**config.mk**
```make
export PLATFORM = ihp-sg13g2
export DESIGN_NAME = csr_trap_unit
export DESIGN_NICKNAME = d
export VERILOG_FILES = /design/src/rtl/csr_trap_unit.sv
export SDC_FILE = /design/constraint.sdc
export NUM_CORES = 1
export LEC_CHECK = 0
export ABC_CLOCK_PERIOD_IN_PS = 2900
export BUFFER_PORTS_ARGS = -buffer_cell sg13g2_buf_2
export CORE_MARGIN = 25
export CORE_UTILIZATION = 45
export CTS_BUF_LIST = sg13g2_buf_4 sg13g2_buf_8
export DETAILED_ROUTE_END_ITERATION = 16
export PLACE_DENSITY = 0.65
export SLEW_MARGIN = 40
export SYNTH_ARGS = -nofsm -noshare
export SYNTH_HDL_FRONTEND = slang
export SYNTH_SLANG_ARGS = --single-unit
```
**constraint.sdc**
```tcl
create_clock -name clk_i -period 2.9 [get_ports clk_i]
set_input_delay 0.145 -clock clk_i [delete_from_list [all_inputs] [get_ports clk_i]]
set_output_delay 0.145 -clock clk_i [all_outputs]
set_load 0.02 [all_outputs]
```
**src/rtl/csr_trap_unit.sv**
```systemverilog
// Machine-mode CSR file and trap sequencer: captures precise exceptions, drives the
// flush/redirect handshake toward the front end, and returns from traps on mret.
module csr_trap_unit #(
   parameter logic [31:0] MTVEC_RESET = 32'h0000_1000
) (
   input  logic        clk_i,
   input  logic        rsn_i,
   input  logic        exc_occured_i,
   input  logic [31:0] exc_mtval_i,
   input  logic [31:0] exc_mepc_i,
   input  logic [31:0] exc_mcause_i,
   input  logic        mret_i,
   input  logic        csr_we_i,
   input  logic [11:0] csr_addr_i,
   input  logic [31:0] csr_wdata_i,
   output logic [31:0] csr_rdata_o,
   output logic        flush_o,
   output logic        stall_o,
   output logic        redirect_valid_o,
   output logic [31:0] redirect_pc_o,
   output logic        mie_o
);

   localparam logic [11:0] ADDR_MSTATUS  = 12'h300;
   localparam logic [11:0] ADDR_MTVEC    = 12'h305;
   localparam logic [11:0] ADDR_MSCRATCH = 12'h340;
   localparam logic [11:0] ADDR_MEPC     = 12'h341;
   localparam logic [11:0] ADDR_MCAUSE   = 12'h342;
   localparam logic [11:0] ADDR_MTVAL    = 12'h343;

   typedef enum logic [1:0] {
      ST_IDLE,
      ST_FLUSH,
      ST_REDIRECT
   } state_e;

   state_e      state_q, state_d;
   logic        mie_q, mie_d;
   logic        mpie_q, mpie_d;
   logic [31:0] mtvec_q, mtvec_d;
   logic [31:0] mscratch_q, mscratch_d;
   logic [31:0] mepc_q, mepc_d;
   logic [31:0] mcause_q, mcause_d;
   logic [31:0] mtval_q, mtval_d;
   logic [31:0] redirect_pc_q, redirect_pc_d;

   logic        exc_take;
   logic        mret_take;
   logic        csr_wr;
   logic [31:0] trap_target;

   // Traps and mret are only honoured while idle; a CSR write colliding with an
   // accepted exception is discarded so software cannot corrupt the captured state.
   assign exc_take  = (state_q == ST_IDLE) && exc_occured_i;
   assign mret_take = (state_q == ST_IDLE) && mret_i && !exc_occured_i;
   assign csr_wr    = csr_we_i && !exc_take;

   always_comb begin
      trap_target = {mtvec_q[31:2], 2'b00};
      if (mtvec_q[0] && mcause_q[31]) begin
         trap_target = {mtvec_q[31:2], 2'b00} + {mcause_q[29:0], 2'b00};
      end
   end

   always_comb begin
      // NOTE: every signal assigned here gets a default first, so no path can infer a latch.
      state_d       = state_q;
      redirect_pc_d = redirect_pc_q;
      unique case (state_q)
         ST_IDLE: begin
            if (exc_take) begin
               state_d = ST_FLUSH;
            end else if (mret_take) begin
               state_d       = ST_REDIRECT;
               redirect_pc_d = mepc_q;
            end
         end
         ST_FLUSH: begin
            state_d       = ST_REDIRECT;
            redirect_pc_d = trap_target;
         end
         ST_REDIRECT: state_d = ST_IDLE;
         default:     state_d = ST_IDLE;
      endcase
   end

   always_comb begin
      mie_d      = mie_q;
      mpie_d     = mpie_q;
      mtvec_d    = mtvec_q;
      mscratch_d = mscratch_q;
      mepc_d     = mepc_q;
      mcause_d   = mcause_q;
      mtval_d    = mtval_q;

      if (exc_take) begin
         mepc_d   = exc_mepc_i & ~32'h3;
         mcause_d = exc_mcause_i;
         mtval_d  = exc_mtval_i;
         mpie_d   = mie_q;
         mie_d    = 1'b0;
      end else if (mret_take) begin
         mie_d  = mpie_q;
         mpie_d = 1'b1;
      end

      // A software write applied in the same cycle as an mret wins on mstatus.
      if (csr_wr) begin
         case (csr_addr_i)
            ADDR_MSTATUS: begin
               mie_d  = csr_wdata_i[3];
               mpie_d = csr_wdata_i[7];
            end
            ADDR_MTVEC:    mtvec_d    = csr_wdata_i;
            ADDR_MSCRATCH: mscratch_d = csr_wdata_i;
            ADDR_MEPC:     mepc_d     = csr_wdata_i & ~32'h3;
            ADDR_MCAUSE:   mcause_d   = csr_wdata_i;
            ADDR_MTVAL:    mtval_d    = csr_wdata_i;
            default: ;
         endcase
      end
   end

   always_comb begin
      csr_rdata_o = 32'h0;
      case (csr_addr_i)
         ADDR_MSTATUS:  csr_rdata_o = {24'h0, mpie_q, 3'b000, mie_q, 3'b000};
         ADDR_MTVEC:    csr_rdata_o = mtvec_q;
         ADDR_MSCRATCH: csr_rdata_o = mscratch_q;
         ADDR_MEPC:     csr_rdata_o = mepc_q;
         ADDR_MCAUSE:   csr_rdata_o = mcause_q;
         ADDR_MTVAL:    csr_rdata_o = mtval_q;
         default:       csr_rdata_o = 32'h0;
      endcase
   end

   assign flush_o          = (state_q == ST_FLUSH);
   assign stall_o          = (state_q != ST_IDLE);
   assign redirect_valid_o = (state_q == ST_REDIRECT);
   assign redirect_pc_o    = redirect_pc_q;
   assign mie_o            = mie_q;

   // NOTE: state uses non-blocking assignments only; the small CSR set is reset
   // asynchronously so a mid-trap reset leaves nothing pending.
   always_ff @(posedge clk_i or negedge rsn_i) begin
      if (!rsn_i) begin
         state_q       <= ST_IDLE;
         mie_q         <= 1'b0;
         mpie_q        <= 1'b0;
         mtvec_q       <= MTVEC_RESET;
         mscratch_q    <= 32'h0;
         mepc_q        <= 32'h0;
         mcause_q      <= 32'h0;
         mtval_q       <= 32'h0;
         redirect_pc_q <= 32'h0;
      end else begin
         state_q       <= state_d;
         mie_q         <= mie_d;
         mpie_q        <= mpie_d;
         mtvec_q       <= mtvec_d;
         mscratch_q    <= mscratch_d;
         mepc_q        <= mepc_d;
         mcause_q      <= mcause_d;
         mtval_q       <= mtval_d;
         redirect_pc_q <= redirect_pc_d;
      end
   end

endmodule

```
* Word level (Yosys, flattened, before mapping)
Index checks and enable logic that the tools add are counted.
** Word-level totals
- Logic and storage cells :: 59
- Output and inout port bits :: 68
- Register bits :: 196
- Bits of input ports :: 145
** Cells by class
- Multiplexer cells :: 25
- Eq/ne operators :: 11
- Add/sub/neg operators :: 1
- Reduce and logical (&&, ||, !) cells :: 13
** Operators with widths (count)
- $mux W32 :: 12
- $pmux W32 S6 :: 1
- $eq A12 B10 Y1 const B :: 6
- $pmux W32 S2 :: 1
- $add A32 B32 Y32 :: 1
- $mux W1 :: 8
- $logic_and A1 B1 Y1 :: 5
- $mux W2 :: 2
- $ne A2 B2 Y1 const B :: 2
- $pmux W2 S2 :: 1
- $reduce_and A2 Y1 :: 2
- $reduce_bool A2 Y1 :: 2
- $ne A3 B3 Y1 const B :: 1
- $reduce_and A3 Y1 :: 1
- $eq A2 B1 Y1 const B :: 1
- $eq A2 B2 Y1 const B :: 1
- $logic_not A1 Y1 :: 2
- $logic_not A2 Y1 :: 1

* Depth between registers and ports, before layout
- Depth in word-level cells :: 7
- Mapped depth :: 15
- Depth with buffers taken out :: 13

* Worst setup path before layout
OpenSTA, ideal clock, no wires.
- Path type :: register -> register
- Start :: register mtvec_q[14]
- End :: register redirect_pc_q[30], in the netlist redirect_pc_o[30]
- Buffers on the path :: 2
- Library setup time :: 0.135 ns
- Arrival :: 1.953 ns
- Path slack :: 0.813 ns
- Stages on the path, launching flop included :: 16
- Clock period less this slack :: 2.087 ns
- Data required time :: 2.765 ns
- Path through :: dfrbpq_1 -> buf_8 -> xor2_1 -> and4_2 -> a221oi_1 -> a21oi_2 -> or4_1 -> nand4_1 -> buf_4 -> a221oi_1 -> nor4_2 -> nand2_2 -> o21ai_1 -> a21o_1 -> a21oi_2 -> nor4_2
** On the way
- Longest elaborated chain between the ends :: 3
** RTL lines
- start: declaration :: line 40 : logic [31:0] mtvec_q, mtvec_d;
- start signal: assignment :: line 160 : mtvec_q <= mtvec_d;
- $add A32 B32 Y32 :: line 61 : trap_target = {mtvec_q[31:2], 2'b00} + {mcause_q[29:0], 2'b00};
- $mux W32 :: line 60 : if (mtvec_q[0] && mcause_q[31]) begin
- $pmux W32 S2 :: line 69 : unique case (state_q)
- end signal: assignment :: line 165 : redirect_pc_q <= redirect_pc_d;
- end: declaration :: line 45 : logic [31:0] redirect_pc_q, redirect_pc_d;
Every way passes these cells.
A chain may end at the register's enable or synchronous reset.

* Worst setup path in the final report
- Start :: register mcause_q[9]
- End :: register redirect_pc_q[26], in the netlist redirect_pc_o[26]
** On the way
- Longest elaborated chain between the ends :: 3
** RTL lines
- start: declaration :: line 43 : logic [31:0] mcause_q, mcause_d;
- start signal: assignment :: line 163 : mcause_q <= mcause_d;
- $add A32 B32 Y32 :: line 61
- $mux W32 :: line 60
- $pmux W32 S2 :: line 69
Every way passes these cells.

==> metrics.yaml <==
grt_util_all_layers: 0.1001
cts_tree: "done"
vias: 10205
crit_slowest_cell: "nand4_1"
chipHeight_um: 262.9
ir_worst_vdd_mv: 7.896
power_uw: 8706
p_leak_uw: 1.422
antenna_cells: 0
syn_area_mm2: 0.02039
cts_buffers: 49
worstPathCellList: "buf_1 -> nor2_1 -> nor4_1 -> nand4_1 -> a21oi_2 -> or4_1 -> nand4_1 -> a221oi_1 -> nand2b_1 -> a21o_1 -> a21oi_1 -> a21oi_1 -> nor4_1 -> nor4_1"
cts_setup_buffers: 0
synth_warnings: 1
wl_metal3_um: 26420
avgViaCountPerCell: 6.631
cp_common_cell: "nor4_1"
setup_slack_ns: 0.3417
synth_top_flop_cell: "dfrbpq_1"
startpoint_type: "flip-flop"
drt-metal2-wl_um: 25970
max_freq_mhz: 390.9
fin_tns_setup_ns: 0
grt_pass1_wl_um: 78580
grt_pass1_vias: 10461
die_w_um: 262.9
yosysUniqueCellTypes: 35
drt-pass1-iter-count: 6
synth_nets: 1402
gp_congestion: 0.5708
ios: 213
cp_num_buf_inv: 1
critical_path.max_fanout: 7
fin_crit_ns: 2.558
drcViolationCount: 0
worstMarginPinSlew_ns: 0.4382
clock_latency_ns: 0.31
critPathArrivalTime_ns: 2.73
area_delta_synth_final_pct: 15.37
synth-seq-cells: 196
htreeDepth: 5
design.core.area_mm2: 0.04411
cts-root-buf: "buf_8"
rsz0062_at_grt: "no"
pre_cts_slack_ns: 0.3703
dieArea_mm2: 0.06910
fp-row-count: 55
crit_type: "reg2reg"
synth.avg_cell_area_um2: 16.22
final_hold_viol_count: 0
maxCapViolCount: 0
skew_ns: 0.008582
dp_hpwl_um: 42820
ctsResizeCount: 0
drv_fanout: 1
wl_um: 53730
nWellTaps: 0
setup_viol_count_final: 0
status: "complete, but fails checks"
cts_max_path_buffers: 3
io_buffers: 210
wl_metal4_um: 1325
antenna_found_initial: 0
cts_hold_buf: 0
clk_pin_slew_worst_paths_ns: 0.03
routedWlPerCell_um: 34.91
slew_headroom: 0.8252
ant_nets: 0
grt_overflow_total: 0
drive_above_1_share: 0.1780
end_kind: "flip-flop"
min_path_type: "in2reg"
slowest_delay_ns: 0.38
p_per_area_mw_per_mm2: 370.0
grt_max_degree: 17
start_util: 0.4623
postSynthCellCount: 1257
required_ns: 3.07
final_max_slew_viol_count: 0
drt_iter0_markers: 667
period_share: 0.8822
cts.sinks: 196
path_delay_family: "simple AND/OR/NAND/NOR gates"
violations: "max-fanout violations"
final_nets: 1682
yosysSeqAreaShare: 0.4710
## cell type report
type	instances	area (um2)
clock buffers	49	1156
repair buffers	355	2968
flip-flops and latches	196	9602
multi-input cells	908	9633
fillers	2458	20580
clock inverters	4	21.77
inverters	27	147.0
## state kept, by name, indices dropped and copies added, names as in the netlist
| register | count |
|---|---|
| mie_o | 1 |
| mscratch_q | 32 |
| mpie_q | 1 |
| state_q | 2 |
| mepc_q | 32 |
| mtvec_q | 32 |
| mtval_q | 32 |
| mcause_q | 32 |
| redirect_pc_o | 32 |
## Yosys cell counts (all sizes together) (5+ instances only)
master,instances,area share
inv,27,0.0072
a221oi,9,0.0064
nand2b,13,0.0061
a22oi,156,0.083
and2,23,0.010
mux2,108,0.096
nand4,9,0.0048
nor4,17,0.011
dfrbpq,196,0.47
nor2b,7,0.0031
nand2,266,0.095
nor3,8,0.0036
xnor2,33,0.023
o21ai,87,0.039
a21oi,37,0.018
xor2,16,0.011
a21o,18,0.011
nand3,16,0.0071
or2,10,0.0045
buf,126,0.050
nor2,52,0.019
nand3b,5,0.0031
## layer usage
metal / up-vias / GRT usage / part of all wire
Metal1: 5124 / - / -
Metal4: 4 / 0.0009999 / 0.025
Metal2: 4876 / 0.2287 / 0.48
Metal3: 201 / 0.1755 / 0.49
Metal5: - / 0 / 0.00024
## final timing paths
| kind | start | endpoint | slack (ns) | cells past startpoint |
|---|---|---|---|---|
| setup / recovery | mcause_q[9] | redirect_pc_o[26] | 0.34 | 14 |
| hold / removal | csr_wdata_i[12] | mtvec_q[12] | 0.02 | 2 |
| setup reg to reg | mcause_q[9] | redirect_pc_o[26] | 0.34 | 14 |
| hold reg to reg | mtval_q[29] | mtval_q[29] | 0.29 | 2 |
| max in group asynchronous | rsn_i | redirect_pc_o[16] | 1.85 | 5 |
| min in group asynchronous | rsn_i | mie_o | 0.08 | 1 |
## cells by family after synthesis
kind of cell | after synthesis | share of synthesized area
AND/OR/NAND/NOR | 440 | 0.1766
multiplexers | 112 | 0.1036
AO/OA/AOI/OAI | 307 | 0.1572
XOR/XNOR | 49 | 0.03489
buffers and inverters | 153 | 0.05678
flip-flops | 196 | 0.4710
## where the power goes
part | internal [uW] | switching [uW] | total, uW
sequential | 4560 | 402 | 4960
clock | 1240 | 804 | 2050
combinational | 754 | 946 | 1700
## metrics by stage
| stage | cell area [um2] | hold WS (ns) | utilization | std cells |
|---|---|---|---|---|
| 4_1_cts | 23530 | 0.0002793 | 0.5334 | 1539 |
| 5_1_grt | 23530 | 0.003630 | 0.5334 | 1539 |
| 6_report | 23530 | 0.01977 | 0.5334 | 1539 |
| 3_3_place_gp | 22350 | 0.2772 | 0.5067 | 1486 |
| 2_1_floorplan | 20390 | 0.2173 | - | 1257 |
| 3_5_place_dp | 22350 | 0.2796 | 0.5067 | 1486 |
## cells in the final DEF, fill, tap and decap left out, types with 3 or more instances in the layout
master / instances
a21o_1: 18
a21oi_1: 32
a21oi_2: 5
a221oi_1: 9
a22oi_1: 156
and2_1: 23
and3_1: 3
and4_1: 3
buf_1: 142
buf_2: 212
buf_8: 49
dfrbpq_1: 196
inv_1: 31
mux2_1: 108
mux4_1: 4
nand2_1: 265
nand2b_1: 12
nand3_1: 16
nand3b_1: 5
nand4_1: 9
nor2_1: 52
nor2b_1: 7
nor3_1: 8
nor4_1: 13
nor4_2: 4
o21ai_1: 87
or2_1: 10
or3_1: 3
or4_1: 4
xnor2_1: 33
xor2_1: 16
No activity file was read; power rests on OpenSTA's default activity.
